`src/rtl/uart_pkg.sv`:
```
// ----------------------------------------------------------------------------
// uart_pkg
// Shared definitions for the UART transmit arbiter: FSM state encoding,
// default baud divider / busy timeout, byte width, and a small width helper.
// ----------------------------------------------------------------------------
package uart_pkg;

    localparam int BYTE_W           = 8;
    localparam int BAUD_DIV_DEF     = 16;   // 29.49 MHz / 16 = 1.8432 MHz
    localparam int BUSY_TIMEOUT_DEF = 4;

    typedef enum logic [1:0] {
        ST_IDLE      = 2'd0,
        ST_LAUNCH    = 2'd1,
        ST_WAIT_BUSY = 2'd2,
        ST_WAIT_DONE = 2'd3
    } tx_state_t;

    // Counter/index width that never collapses to zero bits.
    function automatic int clog2_min1(input int v);
        return (v > 1) ? $clog2(v) : 1;
    endfunction

endpackage

```
`src/rtl/rr_arbiter.sv`:
```
// ----------------------------------------------------------------------------
// rr_arbiter
// Combinational round-robin arbiter. The search starts one position after the
// last granted requester and wraps, so the previous winner has lowest priority.
// Ports:
//   i_req        - request vector
//   i_last_grant - index of the most recently granted requester
//   o_winner     - one-hot winner (all zero when no request is pending)
// ----------------------------------------------------------------------------
module rr_arbiter
    import uart_pkg::*;
#(
    parameter int NUM_REQ = 4,
    parameter int LG_W    = clog2_min1(NUM_REQ)
) (
    input  logic [NUM_REQ-1:0] i_req,
    input  logic [LG_W-1:0]    i_last_grant,
    output logic [NUM_REQ-1:0] o_winner
);

    logic            w_found;
    logic [LG_W-1:0] w_idx;
    int              w_pos;

    always_comb begin
        o_winner = '0;
        w_found  = 1'b0;
        w_idx    = '0;
        w_pos    = 0;
        for (int k = 1; k <= NUM_REQ; k++) begin
            w_pos = (int'(i_last_grant) + k) % NUM_REQ;
            w_idx = LG_W'(w_pos);
            if (!w_found && i_req[w_idx]) begin
                o_winner[w_idx] = 1'b1;
                w_found         = 1'b1;
            end
        end
    end

endmodule

```
`src/rtl/uart_tx_arbiter.sv`:
```
// ----------------------------------------------------------------------------
// uart_tx_arbiter
// Shares one UART transmitter among NUM_REQ byte requesters. Generates the
// baud clock enable, arbitrates round-robin, presents the winning byte and a
// start trigger, then tracks the transmitter busy handshake with a timeout.
// Ports:
//   clk_29_pll    - system clock
//   reset         - synchronous active-low reset
//   i_req         - per-requester byte request (held until granted)
//   i_req_data    - requester i byte at [i]
//   o_grant       - one-hot, one-cycle accept pulse
//   o_baud_en     - one-cycle pulse every BAUD_DIV clocks
//   o_tx_data     - byte presented to the transmitter
//   o_tx_trig     - transmit start request (high throughout LAUNCH)
//   i_tx_busy     - transmitter busy, changes only on baud_en cycles
//   o_active      - high whenever the FSM is not IDLE
//   o_err_timeout - one-cycle pulse when the transmitter never went busy
// ----------------------------------------------------------------------------
module uart_tx_arbiter
    import uart_pkg::*;
#(
    parameter int NUM_REQ      = 4,
    parameter int BAUD_DIV     = BAUD_DIV_DEF,
    parameter int BUSY_TIMEOUT = BUSY_TIMEOUT_DEF
) (
    input  logic                           clk_29_pll,
    input  logic                           reset,
    input  logic [NUM_REQ-1:0]             i_req,
    input  logic [NUM_REQ-1:0][BYTE_W-1:0] i_req_data,
    output logic [NUM_REQ-1:0]             o_grant,
    output logic                           o_baud_en,
    output logic [BYTE_W-1:0]              o_tx_data,
    output logic                           o_tx_trig,
    input  logic                           i_tx_busy,
    output logic                           o_active,
    output logic                           o_err_timeout
);

    localparam int LG_W = clog2_min1(NUM_REQ);
    localparam int BC_W = clog2_min1(BAUD_DIV);
    localparam int TO_W = clog2_min1(BUSY_TIMEOUT);

    localparam logic [BC_W-1:0] BAUD_MAX  = BC_W'(BAUD_DIV - 1);
    localparam logic [TO_W-1:0] TO_MAX    = TO_W'(BUSY_TIMEOUT - 1);
    localparam logic [LG_W-1:0] LAST_RST  = LG_W'(NUM_REQ - 1);

    tx_state_t             r_state, w_state_nxt;
    logic [BC_W-1:0]       r_baud_cnt, w_baud_cnt_nxt;
    logic                  r_baud_en;
    logic [TO_W-1:0]       r_to_cnt, w_to_cnt_nxt;
    logic [LG_W-1:0]       r_last_grant;
    logic [NUM_REQ-1:0]    r_grant;
    logic [BYTE_W-1:0]     r_tx_data;
    logic                  r_tx_trig;
    logic                  r_active;
    logic                  r_err;

    logic                  w_take;
    logic                  w_err_nxt;
    logic [NUM_REQ-1:0]    w_winner;
    logic [LG_W-1:0]       w_win_idx;
    logic [BYTE_W-1:0]     w_win_data;

    rr_arbiter #(
        .NUM_REQ (NUM_REQ),
        .LG_W    (LG_W)
    ) u_arb (
        .i_req        (i_req),
        .i_last_grant (r_last_grant),
        .o_winner     (w_winner)
    );

    always_comb begin
        w_win_idx = '0;
        for (int i = 0; i < NUM_REQ; i++) begin
            if (w_winner[i]) w_win_idx = LG_W'(i);
        end
        w_win_data = i_req_data[w_win_idx];
    end

    assign w_baud_cnt_nxt = (r_baud_cnt == BAUD_MAX) ? '0 : r_baud_cnt + BC_W'(1);

    // Next-state logic. Decisions use the registered baud_en, i.e. the pulse
    // the transmitter sees in the same cycle.
    always_comb begin
        w_state_nxt  = r_state;
        w_to_cnt_nxt = r_to_cnt;
        w_err_nxt    = 1'b0;
        w_take       = 1'b0;
        unique case (r_state)
            ST_IDLE: begin
                w_to_cnt_nxt = '0;
                if (|i_req) begin
                    w_take      = 1'b1;
                    w_state_nxt = ST_LAUNCH;
                end
            end
            ST_LAUNCH: begin
                w_to_cnt_nxt = '0;
                if (r_baud_en) w_state_nxt = ST_WAIT_BUSY;
            end
            ST_WAIT_BUSY: begin
                if (i_tx_busy) begin
                    w_state_nxt  = ST_WAIT_DONE;
                    w_to_cnt_nxt = '0;
                end else if (r_baud_en) begin
                    if (r_to_cnt == TO_MAX) begin
                        w_state_nxt  = ST_IDLE;
                        w_err_nxt    = 1'b1;
                        w_to_cnt_nxt = '0;
                    end else begin
                        w_to_cnt_nxt = r_to_cnt + TO_W'(1);
                    end
                end
            end
            ST_WAIT_DONE: begin
                w_to_cnt_nxt = '0;
                if (!i_tx_busy) w_state_nxt = ST_IDLE;
            end
            default: w_state_nxt = ST_IDLE;
        endcase
    end

    // Outputs are registered from the next state so they line up with the
    // state register they describe.
    always_ff @(posedge clk_29_pll) begin
        if (!reset) begin
            r_state      <= ST_IDLE;
            r_baud_cnt   <= '0;
            r_baud_en    <= 1'b0;
            r_to_cnt     <= '0;
            r_last_grant <= LAST_RST;
            r_grant      <= '0;
            r_tx_data    <= '0;
            r_tx_trig    <= 1'b0;
            r_active     <= 1'b0;
            r_err        <= 1'b0;
        end else begin
            r_state    <= w_state_nxt;
            r_baud_cnt <= w_baud_cnt_nxt;
            r_baud_en  <= (w_baud_cnt_nxt == BAUD_MAX);
            r_to_cnt   <= w_to_cnt_nxt;
            r_tx_trig  <= (w_state_nxt == ST_LAUNCH);
            r_active   <= (w_state_nxt != ST_IDLE);
            r_err      <= w_err_nxt;
            r_grant    <= '0;
            if (w_take) begin
                r_grant      <= w_winner;
                r_tx_data    <= w_win_data;
                r_last_grant <= w_win_idx;
            end
        end
    end

    assign o_grant       = r_grant;
    assign o_baud_en     = r_baud_en;
    assign o_tx_data     = r_tx_data;
    assign o_tx_trig     = r_tx_trig;
    assign o_active      = r_active;
    assign o_err_timeout = r_err;

endmodule

```
`config.mk`:
```
export PLATFORM = ihp-sg13g2
export DESIGN_NAME = uart_tx_arbiter
export DESIGN_NICKNAME = d
export VERILOG_FILES = /design/src/rtl/uart_pkg.sv /design/src/rtl/rr_arbiter.sv /design/src/rtl/uart_tx_arbiter.sv
export SDC_FILE = /design/constraint.sdc
export NUM_CORES = 1
export LEC_CHECK = 0
export BUFFER_PORTS_ARGS = -buffer_cell sg13g2_buf_2
export CAP_MARGIN = 20
export CORE_MARGIN = 24
export CORE_UTILIZATION = 55
export CTS_CLUSTER_SIZE = 6
export DETAILED_ROUTE_END_ITERATION = 6
export GPL_TIMING_DRIVEN = 0
export PLACE_DENSITY = 0.86
export SYNTH_ARGS = -nofsm -noshare
export SYNTH_HDL_FRONTEND = slang
export SYNTH_SLANG_ARGS = --single-unit
```
`constraint.sdc`:
```
create_clock -name clk_29_pll -period 1.7 [get_ports clk_29_pll]
set_input_delay 0.34 -clock clk_29_pll [delete_from_list [all_inputs] [get_ports clk_29_pll]]
set_output_delay 0.34 -clock clk_29_pll [all_outputs]
set_load 0.01 [all_outputs]
```
# Yosys cells after proc, flatten, opt, wreduce, memory -nomap -nowiden

Index checks and enable logic that the tools add are counted.

$add $sub $neg: 6
Magnitude comparators: 9
Eq/ne operators: 8
Muxes and demuxes: 43
Bitwise operators: 6
Reduce and logical (&&, ||, !) cells: 16

Operators by type and width:

| cell                | count |
|---|---|
| $mux 2              | 11 |
| $mux 4              | 5 |
| $bmux 8 s2          | 1 |
| $lt 2x3->1 const B  | 5 |
| $mux 1              | 15 |
| $or 4x4->4          | 3 |
| $bmux 1 s2          | 4 |
| $demux 1 s2         | 4 |
| $eq 4x4->1 const B  | 2 |
| $ge 2x1->1 const B  | 4 |
| $mux 8              | 1 |
| $pmux 2 s4          | 1 |
| $reduce_or 4->1     | 2 |
| $logic_and 1x1->1   | 7 |
| $add 2x1->2 const B | 3 |
| $eq 2x2->1 const B  | 3 |
| $add 2x2->2 const B | 2 |
| $add 4x1->4 const B | 1 |
| $eq 2x1->1 const B  | 2 |
| $pmux 2 s2          | 1 |
| $logic_not 1->1     | 3 |
| $ne 3x3->1 const B  | 1 |
| $not 1->1           | 3 |
| $reduce_or 3->1     | 1 |
| other kinds (3)     | 3 |

Register bits: 26
Bits of input ports: 39
Output and inout bits: 16
Logic and storage cells: 98

# Depth between registers and ports, before layout

Depth in word-level cells: 18
Depth in mapped cells: 9
Gate-level depth less buffers: 6

# Modules after synthesis

Synthesis repeated with hierarchy kept, for this count alone.

Cells, all modules: 161
Area, all modules: 2543.4 um^2

By module, submodules not included:

| module          | times used | cells an instance | area an instance (um^2) | seq. area each (um^2) |
|---|---|---|---|---|
| uart_tx_arbiter | 1          | 138               | 2352.9                  | 1273.7 |
| rr_arbiter      | 1          | 23                | 190.5                   | 0.0 |

# Least setup slack after synthesis

OpenSTA, ideal clock, no wires.

Path kind: input to register
From: input i_req[1]
To: register r_tx_data[0], in the netlist o_tx_data[0]
Library setup time: 0.119 ns
Arrival time: 1.071 ns
Required time: 1.581 ns
Path slack: 0.510 ns
Stages: 9
Buffers on the path: 3
Path through: buf_8 > nand2b_2 > a21oi_1 > or3_1 > buf_8 > buf_16 > a22oi_1 > o21ai_1 > a21o_1

Word-level cells in the longest chain between the ends: 17
Elaborated cells between the ends (all ways): 32
Those cells by class: 22 x mux; 3 x bitwise; 7 x reduce/logical

RTL lines:

| what                         | RTL line               | RTL |
|---|---|---|
| start, declared              | uart_tx_arbiter.sv:28  | `input logic [NUM_REQ-1:0] i_req,` |
| $bmux 1 s2                   | rr_arbiter.sv:33       | `if (!w_found && i_req[w_idx]) begin` |
| $mux 1 (implied by the code) | rr_arbiter.sv:33       |  |
| $mux 1                       | rr_arbiter.sv:33       |  |
| $logic_not 1->1              | rr_arbiter.sv:33       |  |
| $logic_and 1x1->1            | rr_arbiter.sv:33       |  |
| $mux 1                       | rr_arbiter.sv:33       |  |
| $logic_not 1->1              | rr_arbiter.sv:33       |  |
| $logic_and 1x1->1            | rr_arbiter.sv:33       |  |
| $mux 1                       | rr_arbiter.sv:33       |  |
| $logic_not 1->1              | rr_arbiter.sv:33       |  |
| $logic_and 1x1->1            | rr_arbiter.sv:33       |  |
| $mux 4                       | rr_arbiter.sv:33       |  |
| $mux 1                       | uart_tx_arbiter.sv:76  | `if (w_winner[i]) w_win_idx = LG_W'(i);` |
| $mux 2 (2 in a row)          | uart_tx_arbiter.sv:76  |  |
| $bmux 8 s2                   | uart_tx_arbiter.sv:78  | `w_win_data = i_req_data[w_win_idx];` |
| $mux 8 (implied by the code) | uart_tx_arbiter.sv:78  |  |
| end signal, assigned         | uart_tx_arbiter.sv:149 | `r_tx_data <= w_win_data;` |
| end, declared                | uart_tx_arbiter.sv:53  | `logic [BYTE_W-1:0] r_tx_data;` |

Parallel ways exist; a longest one is shown, timed or not. The select of a mux whose other input is x is not followed.
A chain may end at the register's enable or synchronous reset.

# Worst setup path in the final report

From: register r_last_grant[1]
To: register r_tx_data[5], in the netlist o_tx_data[5]

Word-level cells in the longest chain between the ends: 18
Elaborated cells between the ends (all ways): 53
Those cells by class: 4 x add/sub; 8 x order compare; 28 x mux; 3 x bitwise; 10 x reduce/logical

RTL lines:

| what                                                                | RTL line               | RTL |
|---|---|---|
| start, declared                                                     | uart_tx_arbiter.sv:51  | `logic [LG_W-1:0] r_last_grant;` |
| start signal, assigned                                              | uart_tx_arbiter.sv:150 | `r_last_grant <= w_win_idx;` |
| parallel branches: the longest is 12 deep, another holds $lt 2x3->1 | n/a                    |  |
| $mux 4 *                                                            | rr_arbiter.sv:33       |  |
| $mux 1                                                              | uart_tx_arbiter.sv:76  |  |
| $mux 2                                                              | uart_tx_arbiter.sv:76  |  |
| $mux 2 *                                                            | uart_tx_arbiter.sv:76  |  |
| $bmux 8 s2 *                                                        | uart_tx_arbiter.sv:78  |  |
| $mux 8 (implied by the code) *                                      | uart_tx_arbiter.sv:78  |  |

Mark *: on every way between the ends. The select of a mux whose other input is x is not followed.

==> results.py <==
metrics = {
    "sta": {
        "hold_ws_ns": 0.317,
        "min_period_over_period_pct": 91.6,
        "finalSetupViolations": 0,
        "period_minus_slack_ns": 1.56,
        "tightestPinTransition_ns": 0.190,
        "clock.fmax_mhz": 642,
        "slew_headroom_pct": 92.4,
        "drv_slew": 0,
        "grt_setup_unrepaired": "false",
        "fin_tns_setup_ns": 0,
        "fin_skew_ns": 0.00639,
        "final-hold-violation-count": 0,
        "fanout_violations": 0,
    },
    "synthesis": {
        "synthMostInstantiatedCell": "dfrbpq_1",
        "synth-seq-cells": 26,
        "ys.warnings.count": 1,
        "synthCells": 159,
        "yosysSeqAreaShare_pct": 46.8,
        "yosysTopAreaCell": "dfrbpq_1",
        "synth_area_sq_um": 2720,
        "synth_common_cells": "26 x dfrbpq_1, 17 x nor2_1, 14 x o21ai_1, 12 x a22oi_1, 9 x nand3_1",
        "synth_cell_types": 32,
        "synth_area_leaders": "dfrbpq_1 47%, a22oi_1 4.8%, o21ai_1 4.7%, nor2_1 4.5%, mux2_2 3.7%",
        "synthFlopType": "dfrbpq_1",
        "synth_top_area_share_pct": 46.8,
        "avgSynthCellArea_sq_um": 17.1,
    },
    "setup_path": {
        "critPathArrivalTime_ns": 1.64,
        "worstReg2RegStart": "r_last_grant[1]",
        "r2r_slack_ns": 0.14,
        "crit_path_end_kind": "flop",
        "cp.required_ns": 1.78,
        "reg2reg_to": "o_tx_data[5]",
        "r2r_cells": 11,
        "worstPathMaxFanout": 8,
        "critPathKind": "reg -> reg",
        "startpoint": "r_last_grant[1]",
        "cp-endpoint": "o_tx_data[5]",
        "critPathLaunchType": "flop",
    },
    "layout": {
        "final_area_sq_um": 3510,
        "drive_gt1_share_pct": 31.2,
        "num_antenna_cells": 0,
        "final_core_util_pct": 77.9,
        "fill_cells": 171,
        "syn2layout_area_growth_pct": 29.0,
        "nets": 289,
    },
    "pwr": {
        "vdd_drop_max_v": 0.00572,
        "power_density_nw_per_um2": 404,
        "leakage_nw": 90.3,
        "p_total_mw": 1.42,
    },
    "routing": {
        "drc": 0,
        "drt-initial-drc-count": 115,
        "antenna_violating_nets_post_route": 0,
        "vias": 1416,
        "post_drt_wl_per_cell_um": 24.8,
        "vias_per_cell": 5.66,
        "dr.pass1.iters": 4,
        "wl_mm": 6.21,
    },
    "grt": {
        "grt_usage_pct": 6.28,
        "grt_antenna_before_repair": 0,
        "grt-ovfl-total": 0,
        "grt_max_degree": 9,
        "grt_pass1_wl_mm": 9.58,
        "grt_pass1_vias": 1423,
    },
    "clock_network": {
        "numClockSinks": 26,
        "ctsResizeCount": 0,
        "clock_latency_ns": 0.20,
        "cts_htree_levels": 2,
        "cts_setup_buffers": 0,
        "numCtsBuffers": 5,
        "ctsHoldBuffers": 0,
        "cts_max_path_buffers": 2,
        "cts.clk_slew.worst_paths_ns": 0.05,
        "clockRootBuffer": "buf_4",
        "cts_tree": "built",
    },
    "placement": {
        "dpl_cell_area_sq_um": 3420,
        "port_buffers": 52,
        "gp_congestion": 0.582,
        "post-dp-hpwl_mm": 5.20,
    },
    "floorplan": {
        "dieArea_sq_um": 14000,
        "die_h_um": 118,
        "rows": 17,
        "num_io_pins": 55,
        "taps": 0,
        "initial_core_util_pct": 60.4,
        "die_x_um": 118,
        "coreArea_sq_um": 4500,
    },
    "run": {
        "drv_cap": 0,
    },
    "outcome": {
        "status": "finished clean",
    },
    "worst_hold_path": {
        "min_path_type": "reg -> reg",
    },
}
cells in the final DEF, fill, tap and decap left out, drive strengths merged, types with 2 or more instances in the layout:
master,instances
nor2,17
dfrbpq,26
buf,73
nand2b,9
mux2,8
xor2,3
and4,2
nor3,5
a22oi,12
a21oi,6
inv,9
nand2,8
nand3,9
nor2b,8
a21o,7
o21ai,14
xnor2,2
or3,3
tiehi,26
worst max-delay path, cell delays in order (launching register included):
cell	delay (ns)
dfrbpq_1	0.18
buf_4	0.08
buf_1	0.16
inv_2	0.08
a21oi_2	0.07
or3_1	0.11
buf_8	0.10
buf_16	0.07
buf_1	0.17
mux2_1	0.22
a22oi_1	0.12
o21ai_1	0.07
worst min-delay path by stage:
stage | cells after the start | to | slack, ns | from
2_1_floorplan | 2 | o_err_timeout | 0.28 | r_to_cnt[1]
3_3_place_gp | 1 | o_baud_en | 0.29 | r_baud_cnt[3]
3_5_place_dp | 2 | o_err_timeout | 0.31 | r_to_cnt[1]
4_1_cts | 2 | o_err_timeout | 0.32 | r_to_cnt[1]
5_1_grt | 1 | o_baud_en | 0.34 | r_baud_cnt[3]
6_report | 2 | o_err_timeout | 0.32 | r_to_cnt[1]
where the power goes:
group	total, mW	switching (mW)	internal (mW)
Sequential	0.900	0.0182	0.882
Combinational	0.279	0.131	0.148
Clock	0.237	0.125	0.112
sequential cells by signal (all words and copies together), names as in the netlist:
register       flops
o_tx_data          8
o_grant            4
r_baud_cnt         4
r_last_grant       2
r_state            2
r_to_cnt           2
o_active           1
o_baud_en          1
o_err_timeout      1
o_tx_trig          1
final cells by class:
cell class / count / area, sq um / area share, %
plain buffers: 9 / 152 / 4.35
inverters: 7 / 39.9 / 1.14
clock buffers: 5 / 72.6 / 2.07
multi-input cells: 116 / 1250 / 35.5
clock inverters: 2 / 10.9 / 0.310
flip-flops and latches: 26 / 1270 / 36.3
tie cells: 26 / 189 / 5.38
repair buffers: 59 / 523 / 14.9
layer usage:
| metal | vias to the layer above | track usage [%] | wire [um] |
|---|---|---|---|
| Metal3 | 40 | 9.58 | 2670 |
| Metal1 | 730 | - | - |
| Metal5 | - | 0 | 0 |
| Metal4 | 0 | 0 | 200 |
| Metal2 | 646 | 16.3 | 3340 |
through the flow:
step | cells | worst slack (ns)
2_1_floorplan | 184 | 0.510
6_report | 250 | 0.143
5_1_grt | 250 | 0.0487
3_5_place_dp | 243 | 0.0112
3_3_place_gp | 236 | 0.359
4_1_cts | 250 | 0.164
cell families after synthesis:
logic type                count (synthesis)  share of synthesized area (%)
and+or+nand+nor                          63                           22.0
AOI/OAI and AO/OA                        40                           15.5
DFF                                      26                           46.8
buffers and inverters                    16                           7.07
muxes                                     8                           5.67
xor gates and xnor gates                  5                           2.67
other                                     1                          0.267
Power figures use the tool's default switching activity.
